$ cat config.mk
export PLATFORM = ihp-sg13g2
export DESIGN_NAME = shifter_seq_right
export DESIGN_NICKNAME = d
export VERILOG_FILES = /design/src/rtl/shifter_seq_right.sv
export SDC_FILE = /design/constraint.sdc
export NUM_CORES = 1
export LEC_CHECK = 0
export BUFFER_PORTS_ARGS = -buffer_cell sg13g2_buf_2
export CORE_MARGIN = 24
export CORE_UTILIZATION = 58
export CTS_BUF_LIST = sg13g2_buf_16
export DETAILED_ROUTE_END_ITERATION = 6
export PLACE_DENSITY = 0.82
export SLEW_MARGIN = 20
export SYNTH_ARGS = -nofsm -noshare
export SYNTH_HDL_FRONTEND = slang
export SYNTH_SLANG_ARGS = --single-unit
$ cat constraint.sdc
create_clock -name clk -period 1.4 [get_ports clk]
set_input_delay 0.07 -clock clk [delete_from_list [all_inputs] [get_ports clk]]
set_output_delay 0.07 -clock clk [all_outputs]
set_load 0.01 [all_outputs]
$ cat src/rtl/shifter_seq_right.sv
// Iterative right shifter/rotator (SRL/SRA/ROR) that resolves one shift-amount bit per cycle, MSB stage first.
// Optional: define SHIFT_SEQ_ZERO_BYPASS_EN so a zero amount or an illegal mode goes straight to DONE.
module shifter_seq_right #(
  parameter int WIDTH   = 16,
  parameter int SHAMT_W = 4
) (
  input  logic               clk,
  input  logic               rst,
  input  logic               start,
  input  logic [1:0]         mode,
  input  logic [WIDTH-1:0]   shift_in,
  input  logic [SHAMT_W-1:0] shift_val,
  output logic               busy,
  output logic               done,
  output logic [WIDTH-1:0]   shift_out,
  output logic               err
);

  localparam int STAGE_W = (SHAMT_W > 1) ? $clog2(SHAMT_W) : 1;

  typedef enum logic [1:0] {IDLE, SHIFT, DONE} state_t;
  typedef enum logic [1:0] {MODE_SRL, MODE_SRA, MODE_ROR, MODE_ILL} mode_t;

  state_t                          state_q, state_d;
  mode_t                           mode_q;
  logic [WIDTH-1:0]                data_q;
  logic [SHAMT_W-1:0]              amt_q;
  logic [STAGE_W-1:0]              stage_q;
  logic [SHAMT_W-1:0][WIDTH-1:0]   stage_res;
  logic [WIDTH-1:0]                step_data;
  logic                            accept;
  logic                            bypass;

  // Each stage shifts by a constant 2^g, so every candidate result is plain wiring.
  // SRA fills from data_q's MSB: an arithmetic shift never changes the MSB, so it
  // still holds the sign bit latched at start.
  for (genvar g = 0; g < SHAMT_W; g++) begin : g_stage
    localparam int SH = 1 << g;
    assign stage_res[g] =
        (mode_q == MODE_SRL) ? {{SH{1'b0}},          data_q[WIDTH-1:SH]} :
        (mode_q == MODE_SRA) ? {{SH{data_q[WIDTH-1]}}, data_q[WIDTH-1:SH]} :
        (mode_q == MODE_ROR) ? {data_q[SH-1:0],      data_q[WIDTH-1:SH]} :
                               data_q;
  end

  assign step_data = amt_q[stage_q] ? stage_res[stage_q] : data_q;
  assign accept    = start && (state_q != SHIFT);

`ifdef SHIFT_SEQ_ZERO_BYPASS_EN
  assign bypass = (shift_val == '0) || (mode == 2'b11);
`else
  assign bypass = 1'b0;
`endif

  assign busy = (state_q == SHIFT);
  assign done = (state_q == DONE);

  // NOTE: every variable written here gets a default first, so no path leaves it unassigned and no latch is inferred.
  always_comb begin
    state_d = state_q;
    case (state_q)
      IDLE, DONE: begin
        if (accept) state_d = bypass ? DONE : SHIFT;
        else        state_d = IDLE;
      end
      SHIFT:   if (stage_q == '0) state_d = DONE;
      default: state_d = IDLE;
    endcase
  end

  // NOTE: sequential state uses non-blocking assignments so every register samples pre-edge values.
  always_ff @(posedge clk) begin
    if (rst) begin
      state_q   <= IDLE;
      mode_q    <= MODE_SRL;
      data_q    <= '0;
      amt_q     <= '0;
      stage_q   <= '0;
      shift_out <= '0;
      err       <= 1'b0;
    end else begin
      state_q <= state_d;
      if (accept) begin
        data_q  <= shift_in;
        amt_q   <= shift_val;
        mode_q  <= mode_t'(mode);
        stage_q <= STAGE_W'(SHAMT_W - 1);
        if (bypass) begin
          shift_out <= shift_in;
          err       <= (mode == 2'b11);
        end
      end else if (state_q == SHIFT) begin
        data_q  <= step_data;
        stage_q <= stage_q - 1'b1;
        if (stage_q == '0) begin
          shift_out <= step_data;
          err       <= (mode_q == MODE_ILL);
        end
      end
    end
  end

endmodule

**Word level (Yosys, flattened, before mapping)**

Cells that the tools add are included.

- Add/subtract/negate cells: 1
- Order comparisons: 1
- Eq/ne operators: 7
- Mux-type cells: 30
- Bitwise logic cells: 1
- Reductions and logical operators: 7

Operator list:

| cell | number |
|---|---|
| two-way mux 16 bit | 19 |
| binary-select mux 16 bit (select 2 bit) | 1 |
| == test 2 bit, second input constant | 3 |
| logical NOT 2 bit | 3 |
| two-way mux 2 bit | 3 |
| two-way mux 1 bit | 5 |
| == test 2 x 1 -> 1 bit, second input constant | 2 |
| inequality test 2 x 1 -> 1 bit, second input constant | 2 |
| one-hot mux 2 bit (2 select lines) | 1 |
| < comparator 2 x 3 -> 1 bit, second input constant | 1 |
| AND reduction 3 bit | 1 |
| binary-select mux 1 bit (select 2 bit) | 1 |
| nonzero test 2 bit | 1 |
| OR reduction 2 bit | 1 |
| subtractor 2 x 1 -> 2 bit, second input constant | 1 |
| logical AND 1 bit | 1 |
| NOT 1 bit | 1 |

- Register bits: 43
- Bits of input ports: 25
- Output and inout port bits: 19
- Word-level logic and storage cells: 54

**Logic depth before layout (Yosys ltp)**

- Word-level depth: 10
- Gate-level depth with buffers: 8
- Depth with buffers taken out: 6

**Worst setup path after synthesis**

OpenSTA, ideal clock, no wires.

- Kind: register to register
- Start: reg stage_q[0]
- End: reg data_q[11]
- Library setup time: 0.139 ns
- Data arrival time: 0.954 ns
- Required time: 1.261 ns
- Setup slack: 0.307 ns
- Stages on the path, launching flop included: 8
- Buffers on the path: 3
- Clock period less this slack: 1.093 ns
- Cells stage by stage: dfrbpq_1 -> buf_8 -> mux4_1 -> and2_1 -> buf_8 -> buf_8 -> nand3_1 -> a221oi_1

- Longest elaborated chain between the ends: 5
- Elaborated cells on any way between the ends: 7
- Those cells by class: 7 x mux

Ends and longest elaborated chain:

| what | RTL line | source |
|---|---|---|
| start, declared | 28 | `logic [STAGE_W-1:0] stage_q;` |
| start signal, assigned | 87 | `stage_q <= STAGE_W'(SHAMT_W - 1);` |
| start signal, assigned | 94 | `stage_q <= stage_q - 1'b1;` |
| binary-select mux 16 bit (select 2 bit) / binary-select mux 1 bit (select 2 bit) (equally long branches) | 46 | `assign step_data = amt_q[stage_q] ? stage_res[stage_q] : data_q;` |
| two-way mux 16 bit (not written as such) / two-way mux 1 bit (equally long branches) | 46 |  |
| two-way mux 16 bit (*) | 46 |  |
| two-way mux 16 bit (*) | 92 | `end else if (state_q == SHIFT) begin` |
| two-way mux 16 bit (*) | 83 | `if (accept) begin` |
| end signal, assigned | 84 | `data_q <= shift_in;` |
| end signal, assigned | 93 | `data_q <= step_data;` |
| end, declared | 26 | `logic [WIDTH-1:0] data_q;` |

Every way passes the cells marked *; elsewhere a longest branch is shown, timed or not. The select of a mux whose other input is x is not followed.
A chain may end at the register's enable or synchronous reset.

**Final worst setup path**

- Start: reg stage_q[0]
- End: reg shift_out[12]

- Longest elaborated chain between the ends: 6
- Elaborated cells on any way between the ends: 10
- Those cells by class: 8 x mux; 2 x reduce/logical

Ends and longest elaborated chain:

| what | RTL line | source |
|---|---|---|
| binary-select mux 16 bit (select 2 bit) / binary-select mux 1 bit (select 2 bit) (equally long branches) | 46 |  |
| two-way mux 16 bit (not written as such) / two-way mux 1 bit (equally long branches) | 46 |  |
| two-way mux 16 bit | 46 |  |
| two-way mux 16 bit | 95 | `if (stage_q == '0) begin` |
| two-way mux 16 bit | 92 |  |
| two-way mux 16 bit | 83 |  |
| end signal, assigned | 89 | `shift_out <= shift_in;` |
| end signal, assigned | 96 | `shift_out <= step_data;` |
| end, declared | 15 | `output logic [WIDTH-1:0] shift_out,` |

Several ways; a longest one is shown, not always the timed one. The select of a mux whose other input is x is not followed.

==> metrics.txt <==
Slew Viols, Final=0; Final Hold Viols=0; status=finished clean; CTS Buf Count=9; NumNets Final=472; RSZ-0062 raised after global routing=false; count of cell types in the netlist=28; Rows=24; Filler cells=about 410; DRC=0; Layout Cell Area excl Fill=6310 µm²; CP arrival=1290 ps; Clock Sinks=43; mean routed wirelength per cell=25.7 µm; hold_ws=around 68 ps; endpoints failing setup=0; CP Launch Type=flip-flop; pin count of the biggest net entering global routing=9; max cap viols=0; clock root buffer=buf_16; Initial DRC Count=roughly 280; latest clock arrival within the worst-skew pair=160 ps; Synth Register Bits=43; leakage power=169 nW; Worst Path Max Fanout=8; Synth-to-Final Area Change=23.3%; Bufs on Longest Clock Path=2; DR vias=2889; fraction of layout cells with a size suffix above 1=13.8%; VDD IR max=6.70 mV; Metal4 WL=945 µm; Top Layer Used=Metal5; Post-CTS Repair Setup Buffers=0; Multi-input gate area=2690 µm²; Final HPWL DP=8.92 mm; Die X-Extent=142 µm; first-pass GRT wire length=about 18 mm; shortest period the worst path allows=around 1300 ps; well tap count=0; Worst-path clk slew=about 20 ps; mapped cell area=about 5000 µm²; yosys warns=1; max-fanout violation count=0; Via-to-Cell Ratio=6.42; die height=roughly 140 µm; fin cells=450; Post-Syn Area per Cell=about 15 µm²; routed length on Metal2=5.55 mm; post-CTS resize count=0; Post-Route WL=approximately 12 mm; number of antenna violations at the first check in global routing=0; Metal3 WL=5.04 mm; register area share after synthesis=41.1%; Cells after Synth=between 300 and 400; CTS tree=done; H-tree depth=3; kind of critical path=flip-flop to flip-flop; n_diodes=0; Placed Cells=436; Worst Hold Class=input port to flip-flop; cts hold-fix bufs=0; pwr dens=587 nW/µm²; vias in the first global route=~2900; grt total ovfl=0; die area=20200 µm²; post-route ant nets=0; sequential cell area=2110 µm²; Req. time, crit path=1430 ps; placer congestion estimate=approximately 0.52; Setup Skew=2.02 ps; setup tns final=0 ps; DP Area=5880 µm²; TritonRoute pass-1 iters=4; fmax=around 0.79 GHz; CP Capture Type=flip-flop; Rel. slew slack=86.9%; PortBufs=43; core area=around 8500 µm²; Worst-Margin Slew=329 ps; final worst-path cycle share=about nine tenths; I/O pin count=44; GR Util All Layers=under 10%; initial core utilization=60.3%
[critical path: stages (launching register included)]
cell      delay (ps)
dfrbpq_2         240
buf_2            170
buf_1            180
inv_1            110
nor3_1           140
a21oi_1           70
and3_1           110
nor3_1           100
[layout make-up]
type                       count  area share [%]
tie                           43            4.94
clock buffer                   9            6.47
sequential                    43            33.4
clock inverter                 5           0.431
timing repair buffer          86            11.3
inverter                      10           0.891
multi-input combinational    254            42.6
[worst paths after layout]
check,from,end,slack (ps),cells past startpoint
min,rst,err,70,2
max reg2reg,stage_q[0],shift_out[12],140,7
min reg2reg,shift_out[14],shift_out[14],300,2
max,stage_q[0],shift_out[12],140,7
[cells in the mapped netlist, drive strengths merged]
library cell,instances,share of area (%)
dfrbpq,43,41
nand2,40,5.7
o21ai,40,7.1
a21oi,39,6.9
buf,27,5.2
nor2,19,2.7
nand2b,18,3.2
a221oi,12,3.4
inv,10,1.1
and2,9,1.6
mux4,9,6.7
nand3,9,1.6
nand3b,9,2.2
a22oi,8,1.7
mux2,8,2.8
nor3,8,1.4
nand4,6,1.3
nor2b,6,1.1
a21o,5,1.2
or2,5,0.89
and3,2,0.50
nor4,2,0.43
tiehi,1,0.14
[cell families after synthesis]
kind of cell    Yosys count  synth area share, %
flops                    43                 41.1
compound gates          104                 20.3
mux                      17                 9.53
simple gates            133                 22.6
other cells               1                0.142
buf+inv                  37                 6.27
[metrics by stage]
stage | power, mW | util (%) | setup slack (ps)
CTS | 3.71 | 74.3 | 54.8
detailed placement | 2.36 | 69.2 | 64.5
finish | 3.71 | 74.4 | 138
global placement | 2.35 | 69.2 | 152
global route | 3.84 | 74.4 | 37.2
floorplan | 2.22 | - | 307
[power by group]
part / switching (mW) / internal (mW)
registers: 0.0761 / 1.77
clock network: 0.397 / 0.944
logic: 0.277 / 0.242
[state kept, by name (all words and copies together), names as in the netlist]
name       flops
mode_q         2
stage_q        2
err            1
shift_out     16
amt_q          4
state_q        2
data_q        16
[per-layer routing]
metal	GRT usage (%)	up-vias
Metal2	20.3	1300
Metal5	0	-
Metal1	-	1425
Metal4	0.560	4
Metal3	12.7	160
[placed cells by master, fill, tap and decap left out]
cell type and count:
nor4_1 2, tiehi 43, mux4_1 9, nand4_1 6, nor2_1 19, buf_16 9, a21oi_1 39, nand3_1 9
nand3b_1 9, nor2b_1 5, nor2b_2 1, buf_1 36, inv_1 14, and2_1 9, dfrbpq_1 42, o21ai_1 40
nor3_1 8, inv_2 1, a22oi_1 8, and3_1 2, dfrbpq_2 1, buf_2 50, mux2_1 8, nand2_1 40
a221oi_1 12, or2_1 5, a21o_1 5, nand2b_1 18
(Power assumes the default switching activity.)
